$ cat src/rtl/alu_operand_arbiter.sv
// rtl/alu_operand_arbiter.sv - two-requester packet arbiter for the shared ALU operand mux
// Define ALU_ARB_RR_EN for round-robin tie breaking; default build is fixed priority (req0 wins).
module alu_operand_arbiter #(
    parameter int WIDTH = 32
) (
    input  logic             clock,
    input  logic             resetn,
    input  logic             req0_valid,
    input  logic [WIDTH-1:0] req0_data,
    input  logic             req0_last,
    output logic             req0_ready,
    input  logic             req1_valid,
    input  logic [WIDTH-1:0] req1_data,
    input  logic             req1_last,
    output logic             req1_ready,
    output logic             mux_sel,
    output logic             out_valid,
    output logic [WIDTH-1:0] out_data,
    output logic             out_id,
    output logic             out_last,
    input  logic             out_ready
);

    typedef enum logic [1:0] {
        IDLE = 2'd0,
        OWN0 = 2'd1,
        OWN1 = 2'd2
    } state_e;

    state_e           state_q;
    logic             mux_sel_q;
    logic             out_valid_q;
    logic [WIDTH-1:0] out_data_q;
    logic             out_id_q;
    logic             out_last_q;
`ifdef ALU_ARB_RR_EN
    logic             rr_ptr_q;
`endif

    logic             space;
    logic             grant_vld;
    logic             grantee;
    logic             sel_valid;
    logic [WIDTH-1:0] sel_data;
    logic             sel_last;
    logic             accept;

    assign space = !out_valid_q || out_ready;

    // An owner keeps the grant even while its valid is low, so the other side never sneaks in mid-packet.
    always_comb begin
        grant_vld = 1'b0;
        grantee   = 1'b0;
        case (state_q)
            OWN0: begin
                grant_vld = 1'b1;
                grantee   = 1'b0;
            end
            OWN1: begin
                grant_vld = 1'b1;
                grantee   = 1'b1;
            end
            default: begin
                if (req0_valid && req1_valid) begin
                    grant_vld = 1'b1;
`ifdef ALU_ARB_RR_EN
                    grantee   = !rr_ptr_q;
`else
                    grantee   = 1'b0;
`endif
                end else if (req0_valid) begin
                    grant_vld = 1'b1;
                    grantee   = 1'b0;
                end else if (req1_valid) begin
                    grant_vld = 1'b1;
                    grantee   = 1'b1;
                end
            end
        endcase
    end

    assign sel_valid = grantee ? req1_valid : req0_valid;
    assign sel_data  = grantee ? req1_data  : req0_data;
    assign sel_last  = grantee ? req1_last  : req0_last;
    assign accept    = grant_vld && sel_valid && space;

    assign req0_ready = grant_vld && !grantee && space;
    assign req1_ready = grant_vld &&  grantee && space;
    assign mux_sel    = grant_vld ? grantee : mux_sel_q;

    assign out_valid = out_valid_q;
    assign out_data  = out_data_q;
    assign out_id    = out_id_q;
    assign out_last  = out_last_q;

    always_ff @(posedge clock or negedge resetn) begin
        if (!resetn) begin
            state_q     <= IDLE;
            mux_sel_q   <= 1'b0;
            out_valid_q <= 1'b0;
            out_data_q  <= '0;
            out_id_q    <= 1'b0;
            out_last_q  <= 1'b0;
`ifdef ALU_ARB_RR_EN
            rr_ptr_q    <= 1'b1;
`endif
        end else begin
            if (grant_vld) begin
                mux_sel_q <= grantee;
            end
            if (accept) begin
                out_valid_q <= 1'b1;
                out_data_q  <= sel_data;
                out_id_q    <= grantee;
                out_last_q  <= sel_last;
                if (sel_last) begin
                    state_q <= IDLE;
`ifdef ALU_ARB_RR_EN
                    rr_ptr_q <= grantee;
`endif
                end else begin
                    state_q <= grantee ? OWN1 : OWN0;
                end
            end else if (out_ready) begin
                out_valid_q <= 1'b0;
            end
        end
    end

endmodule

$ cat config.mk
export PLATFORM = asap7
export DESIGN_NAME = alu_operand_arbiter
export DESIGN_NICKNAME = d
export VERILOG_FILES = /design/src/rtl/alu_operand_arbiter.sv
export SDC_FILE = /design/constraint.sdc
export NUM_CORES = 1
export LEC_CHECK = 0
export BUFFER_PORTS_ARGS = -buffer_cell BUFx3_ASAP7_75t_R
export CAP_MARGIN = 20
export CORE_UTILIZATION = 30
export CORNER = TC
export DETAILED_ROUTE_END_ITERATION = 8
export GPL_ROUTABILITY_DRIVEN = 0
export GPL_TIMING_DRIVEN = 0
export PLACE_DENSITY = 0.55
export SETUP_SLACK_MARGIN = 15.0
export SLEW_MARGIN = 5
export SYNTH_ARGS = -nofsm -noshare
export SYNTH_HDL_FRONTEND = slang
export SYNTH_SLANG_ARGS = --single-unit
$ cat constraint.sdc
# times in ps, capacitances in fF
create_clock -name clock -period 690 [get_ports clock]
set_input_delay 69 -clock clock [delete_from_list [all_inputs] [get_ports clock]]
set_output_delay 69 -clock clock [all_outputs]
set_load 10 [all_outputs]
# Word level (Yosys, flattened, before mapping)
# Index checks and enable logic that the tools add are counted.
classes:
  div_mod_pow: 0
  shifts: 0
  n_mul: 0
  bitwise_logic: 0
  addsub: 0
  magnitude_cmp: 0
  muxes: 15
  reduce_logical: 12
  eq_ne: 2
op_table:
  columns: ["cell", "n"]
  rows:
  - ["$mux W32", 1]
  - ["$mux W1", 11]
  - ["$logic_and A1 B1 Y1", 7]
  - ["$mux W2", 2]
  - ["$eq A2 B1 Y1 const B", 1]
  - ["$eq A2 B2 Y1 const B", 1]
  - ["$logic_not A1 Y1", 2]
  - ["$pmux W1 S2", 1]
  - ["$reduce_bool A2 Y1", 1]
  - ["$reduce_or A2 Y1", 1]
  - ["$logic_or A1 B1 Y1", 1]
totals:
  reg_bits: 38
  ramBits: 0
  mem_bits_ro: 0
  output_inout_bits: 38
  memories: 0
  wordCells: 35
  in_bits: 71
  latch_bits: 0

# Longest topological paths before layout
# Gate-level depths: netlist of run 1.
depth:
  word_depth: 8
  ltp_mapped: 7
  ltp_nobuf: 5

# Worst setup path before layout of run 1
# No wires, ideal clock.
synth_path:
  path_type: "reg-to-output"
  startpoint: "reg state_q[0]"
  endpoint: "out req1_ready"
  arrival_time_ps: 225.8
  n_path_buf: 2
  setup_slack_ps: 395.2
  required_time_ps: 621.0
  path_stages_with_launch: 6
  path_cell_list: "DFFASRHQNx1 > AND3x1 > AO21x1 > BUFx4f > BUFx4f > OA21x2"
synth_between:
  elab_chain_len: 5
  word_cells_on_any_way: 7
  cone_classes: "2 x eq/ne; 2 x mux; 3 x reduce/logical"
synth_lines:
  columns: ["element", "line_no", "rtl"]
  rows:
  - ["from (decl)", "30", "state_e state_q;"]
  - ["from (signal assigned)", "122", "state_q <= grantee ? OWN1 : OWN0;"]
  - ["$eq A2 B2 Y1 or $eq A2 B1 Y1 (tied branches)", "54", "case (state_q)"]
  - ["$reduce_or A2 Y1 (no source line)", null, null]
  - ["$mux W1", "54", null]
  - ["$logic_and A1 B1 Y1 (*) (2 in a row)", "88", "assign req1_ready = grant_vld && grantee && space;"]
  - ["to (decl)", "15", "output logic req1_ready,"]
# Mark *: on every way between the ends. The rest lies on a longest branch, timed or not.

# Final worst setup path of run 1
# Same ends and word-level chain as after synthesis.

==> results of run 1 <==
[placed cells by master, fill, tap and decap left out, drive strengths merged, types with 2 or more instances in the layout]
master / Yosys / layout
AOI22: 33 / 33
NAND2: 34 / 34
AO22: 2 / 2
NOR2: 2 / 2
AND3: 2 / 2
OA21: 3 / 3
AO21: 5 / 5
TIEHI: 1 / 38
BUF: 15 / 128
AOI21: 35 / 35
MAJ: 2 / 2
DFFASRHQN: 38 / 38
INV: 42 / 45
[logic make-up after synthesis]
group                      Yosys count
AOI/OAI and AO/OA                   80
adders and majority gates            2
buffers and inverters               57
DFF                                 38
other                                1
and+or+nand+nor                     38
[critical path: cells and delay by family (launching register included)]
kind,cells,cell delay (ps)
flops,1,84
simple gates,1,39
compound gates,2,46
buf+inv,3,88
[per-stage QoR]
stage | util, % | hold WS, ps | instances | setup slack [ps] | power, W
after detailed placement | 43.2 | 57.0 | 437 | 352 | 0.000414
after global placement | 43.2 | 56.7 | 437 | 352 | 0.000414
after global routing | 43.8 | 14.7 | 445 | 293 | 0.000459
final | 43.8 | 16.9 | 445 | 306 | 0.000444
after CTS | 43.8 | 14.7 | 445 | 301 | 0.000447
after floorplan | - | 47.8 | 253 | 395 | 0.000343
[area by class of cell]
| class | instances | share of cell area, % |
|---|---|---|
| tie cells | 38 | 3.57 |
| clock inverters | 3 | 0.533 |
| plain buffers | 15 | 5.45 |
| repair buffers | 108 | 20.3 |
| flip-flops and latches | 38 | 31.0 |
| well taps | 76 | 4.76 |
| inverters | 42 | 4.07 |
| multi-input cells | 120 | 29.6 |
| clock buffers | 5 | 0.783 |
[report_power, final]
part / switching, W / internal (W)
Clock: 0.0000248 / 0.00000960
Sequential: 0.0000229 / 0.000107
Combinational: 0.000187 / 0.0000923
Total: 0.000235 / 0.000208
[per-layer routing]
layer | global-route usage [%] | wire length [um] | vias to the layer above
M2 | 13.4 | 301 | 1382
M4 | 2.50 | 72 | 64
M7 | 0 | 0 | -
M3 | 12.0 | 353 | 148
M1 | - | - | 976
M5 | 2.99 | 58 | 0
M6 | 0 | 0 | 0
[path summary, 6_finish.rpt]
kind / cells past startpoint / from / end
hold reg to reg: 1 / out_data[11]$_DFFE_PN0P_ / out_data[11]$_DFFE_PN0P_
setup reg to reg: 7 / state_q[0]$_DFFE_PN0P_ / out_data[29]$_DFFE_PN0P_
min in group asynchronous: 1 / resetn / out_data[23]$_DFFE_PN0P_
hold / removal: 2 / out_ready / out_valid$_DFFE_PN0P_
max in group asynchronous: 1 / resetn / state_q[0]$_DFFE_PN0P_
setup / recovery: 6 / state_q[0]$_DFFE_PN0P_ / req1_ready
[sequential cells by signal, summed over array words and instances, names as in the netlist]
name,cells
out_data,32
state_q,2
mux_sel_q,1
out_id,1
out_last,1
out_valid,1
==> out/metrics.cfg, run 1 <==
[clock_network]
htreeDepth = 2
clk_path_buf_depth = 2
clk-insertion-delay-late_ps = 54
post-cts-setup-buffers = 0
tritoncts.num_buffers = 5
cts.hold.buffers_added = 0
cts_tree = done
post_cts_resize_count = 0
cts.sinks = 38
cts_root_buf = BUFx2_ASAP7_75t_R
cts.clk_slew.worst_paths_ps = 40

[synthesis]
ys_warn_count = 1
ys_top_cells_by_area = DFFASRHQNx1_ASAP7_75t_R, AOI22x1_ASAP7_75t_R, AOI21x1_ASAP7_75t_R
yosys.cell_types.count = 21
synthCells = 216
yosys.area_share.xor_xnor_pct = 0
post-synth-top-area-cell = DFFASRHQNx1_ASAP7_75t_R
area_fraction_in_and_or_nand_and_nor_cells_after_synthesis_pct = 10.2
ys_async_sr_fraction_pct = 100
synth.top_cell.area_share_pct = 44.1
syn-mean-instance-area_um2 = 0.151
synth_adder_area_share_pct = 0.804
seq_area_frac_synth_pct = 44.1
synth_most_common_cell = INVx1_ASAP7_75t_R
synthFlopType = DFFASRHQNx1_ASAP7_75t_R
synth.cell_area_um2 = 32.6
yosys-top-cells-count = INVx1_ASAP7_75t_R, DFFASRHQNx1_ASAP7_75t_R, AOI21x1_ASAP7_75t_R, NAND2x1_ASAP7_75t_R, AOI22x1_ASAP7_75t_R
synth_comb_area_leader = compound AO/OA/AOI/OAI gates
ys_ff_latch = 38
synth_compound_gate_area_share_pct = 31.2

[critical_path]
category_of_the_most_critical_setup_path = reg -> out
start_kind = flip-flop
cp-end-kind = primary output
timing.critical_path.fanout_max = 10
timing.critical_path.slowest_stage_cell = DFFASRHQNx1_ASAP7_75t_R
cpPeakStageDelay_ps = 84
arrival_time_at_the_worst_endpoint_ps = 315
critical_path.most_common_cell = BUFx4f_ASAP7_75t_R
cp_data_required_time_ps = 621
setup.reg_to_reg.worst_slack_ps = 424
timing.critical_path.cells = AND3x1 > AO21x1 > BUFx4f > BUFx4f > OA21x2 > BUFx3

[sta]
max_slew_margin_pct = 62.0
finClkSkew_ps = 4.66
layout_worst_path_cycle_share_pct = 55.7
hold_violations = 0
fmax_ghz = 2.60
setup_repair_after_global_routing_missed_its_margin = no
timing_worst_slew_pin_value_ps = 122
finalCriticalPeriod_ps = 384
setup_violations = 0
timing_max_transition_violations_final = 0
finalSetupTns_ps = 0

[routing]
routed_wirelength_um = 785
firstDrtPassIters = 3
antenna_violating_nets_post_route = 0
via_cell_ratio = 5.78
remaining_drc_errors = 0
dr_total_vias = 2570
detail_route.wl_per_cell_um = 1.76
drt-initial-drc-count = 43

[placed_design]
dpl_cell_area_um2 = 45.9
buffer_ports.inserted = 108
half_perimeter_wire_length_after_placement_um = 603

[floorplan]
die_x_um = 12.4
design.portCount = 109
die_y_um = 12.4
initial_core_util_pct = 30.7
core_box_area_um2 = 106
placement_rows = 38
floorplan.die_area_um2 = 155

[cells_and_area]
syn2layout_area_growth_pct = 42.6
fill_cells = 600
multi_input_comb_area_um2 = 13.8
net_count_reported_at_finish = 439
insertedDiodeCount = 0
drive_above_1_share_pct = 38.5
final_design_area_no_fill_um2 = 46.5
seqCellArea_um2 = 14.4

[worst_hold_path]
timing.hold.worst.class = in -> reg

[status]
run_status = finished clean

[global_routing]
grt_max_degree = 39
overflow_left_after_global_routing = 0
gr-usage-all-layers_pct = 6.27
grt_pass1_vias = 2660
grt_first_pass_wirelength_mm = 1.22

[power_and_ir_drop]
power_density_nw_per_um2 = 9530
power.static_leakage_nw = 33.7
peakVddDrop_mv = 3.32

[job]
drv_cap = 0

Note: power is estimated with default switching activity, not from simulation.
==> run 2, diff against run 1 <==
- PLACE_DENSITY: 0.55 -> 0.57
- clock period: 690 -> 320 ps (I/O delays scaled with it)
==> out/metrics.cfg, run 2 (synthesis gave the netlist of run 1 again) <==
[status]
run_status = finished clean

[routing]
routed_wirelength_um = 822
detail_route.wl_per_cell_um = 1.57
firstDrtPassIters = 3
drt-initial-drc-count = 39
antenna_violating_nets_post_route = 0
dr_total_vias = 2850
remaining_drc_errors = 0
via_cell_ratio = 5.43

[placed_design]
detailedPlace.worstSlack_ps = 38.4
buffer_ports.inserted = 108
half_perimeter_wire_length_after_placement_um = 591

[cells_and_area]
drive_above_1_share_pct = 49.4
layout_commonest_cell = BUFx3_ASAP7_75t_R
insertedDiodeCount = 0
syn2layout_area_growth_pct = 61.5
fill_cells = 608
max_ffs_per_register = 32
net_count_reported_at_finish = 519
most-common-layout-cells = BUFx3_ASAP7_75t_R, BUFx2_ASAP7_75t_R, INVx1_ASAP7_75t_R

[global_routing]
grt_max_degree = 39
gr-usage-all-layers_pct = 6.49
grt_first_pass_wirelength_mm = 1.31
grt_pass1_vias = 3057
overflow_left_after_global_routing = 0

[sta]
hold_violations = 0
finClkSkew_ps = 4.88
setup_violations = 0
setup_repair_after_global_routing_missed_its_margin = no
fmax_ghz = 3.37
fin_worst_hold_slack_ps = 3.26
timing_worst_slew_pin_value_ps = 122
timing_max_transition_violations_final = 0
layout_worst_path_cycle_share_pct = 92.6
finalSetupTns_ps = 0
finalCriticalPeriod_ps = 296
timing.final.ws_setup_ps = 23.6
max_slew_margin_pct = 62.0

[floorplan]
die_x_um = 12.4
die_y_um = 12.4
initial_core_util_pct = 30.7
floorplan.die_area_um2 = 155
placement_rows = 38
design.portCount = 109
core_box_area_um2 = 106

[power_and_ir_drop]
power.combinational.fraction_pct = 66.5
switching_share_pct = 50.1
power.share.clock_pct = 6.8
power.static_leakage_nw = 40.4
peakVddDrop_mv = 6.47
power_w = 0.00104
power.internal_w = 0.000520
switchingPower_w = 0.000521
power_frac_seq_pct = 26.8
power_density_nw_per_um2 = 19700

[critical_path]
timing.critical_path.fanout_max = 8
timing.critical_path.cells = AND3x1 > AO21x1 > BUFx6f > BUFx12f > OA21x2 > BUFx6f
cpPeakStageDelay_ps = 72
timing.critical_path.slowest_stage_cell = DFFASRHQNx1_ASAP7_75t_R
category_of_the_most_critical_setup_path = reg -> out
arrival_time_at_the_worst_endpoint_ps = 264
cp_top_family = flip-flops
critical_path.n_buffers_inverters = 3
critical_path.most_common_cell = BUFx6f_ASAP7_75t_R
cp-end-kind = primary output
start_kind = flip-flop
cp_data_required_time_ps = 288

[clock_network]
cts_tree = done
cts_root_buf = BUFx2_ASAP7_75t_R
tritoncts.num_buffers = 5
htreeDepth = 2
clk-insertion-delay-late_ps = 53
cts.sinks = 38
cts.clk_slew.worst_paths_ps = 38
clk_path_buf_depth = 2

[job]
drv_cap = 0

[worst_hold_path]
timing.hold.worst.class = in -> async

run 2: changes by cell type in the layout (fill, tap and decap cells not counted):
cell | before | now
BUFx6f_ASAP7_75t_R | 5 | 7
BUFx2_ASAP7_75t_R | 5 | 76
INVx3_ASAP7_75t_R | 3 | 2
INVx5_ASAP7_75t_R | 1 | 0
BUFx12f_ASAP7_75t_R | 5 | 6
BUFx4f_ASAP7_75t_R | 2 | 0
BUFx3_ASAP7_75t_R | 111 | 121
run 2: layer usage:
layer	wire length [um]	vias up	global-route usage, %	part of all wire, %
M1	-	1136	-	-
M2	305	1492	13.5	37
M3	380	161	13.0	46
M4	83	61	2.76	10
M5	54	0	2.53	6.6
M6	0	0	0	0
M7	0	-	0	0
run 2: metrics by stage:
| step | area (um2) | cells | utilization [%] |
|---|---|---|---|
| floorplan | 34.3 | 253 | - |
| global placement | 45.9 | 437 | 43.2 |
| detailed placement | 45.9 | 437 | 43.2 |
| CTS | 52.1 | 518 | 49.0 |
| global route | 52.7 | 525 | 49.6 |
| finish | 52.7 | 525 | 49.6 |
run 2: path summary, 6_finish.rpt:
check,to,slack (ps),start,cells past startpoint
max in group asynchronous,out_data[12]$_DFFE_PN0P_,281,resetn,2
hold / removal,out_data[30]$_DFFE_PN0P_,3,resetn,2
min in group clock,out_data[3]$_DFFE_PN0P_,11,req1_data[3],4
setup / recovery,req1_ready,24,state_q[0]$_DFFE_PN0P_,6
hold reg to reg,out_last$_DFFE_PN0P_,56,out_last$_DFFE_PN0P_,1
setup reg to reg,out_data[21]$_DFFE_PN0P_,26,state_q[0]$_DFFE_PN0P_,8
run 2: power by group through the flow:
stage / sequential [W] / clock, W / combinational, W
global placement: 0.000285 / 0 / 0.000607
CTS: 0.000279 / 0.0000727 / 0.000683
floorplan: 0.000279 / 0 / 0.000461
global route: 0.000283 / 0.0000752 / 0.000717
detailed placement: 0.000286 / 0 / 0.000607
finish: 0.000278 / 0.0000706 / 0.000692
run 2: final cells by class:
class / instances / area, um2 / share of cell area, %
flip-flops and latches: 38 / 14.4 / 27.3
plain buffers: 15 / 2.71 / 5.14
clock buffers: 7 / 0.510 / 0.968
repair buffers: 188 / 15.5 / 29.4
clock inverters: 1 / 0.0729 / 0.138
inverters: 42 / 1.90 / 3.59
multi-input cells: 120 / 13.8 / 26.1
tie cells: 38 / 1.66 / 3.15
well taps: 76 / 2.22 / 4.20
run 2: repair_timing:
item                                    CTS  global route
setup buffers                             4             7
hold endpoints to repair                 74             0
resized for setup                         4             1
pin swaps                                 1             0
endpoints found under the setup margin    1             1
hold buffers                             69             0
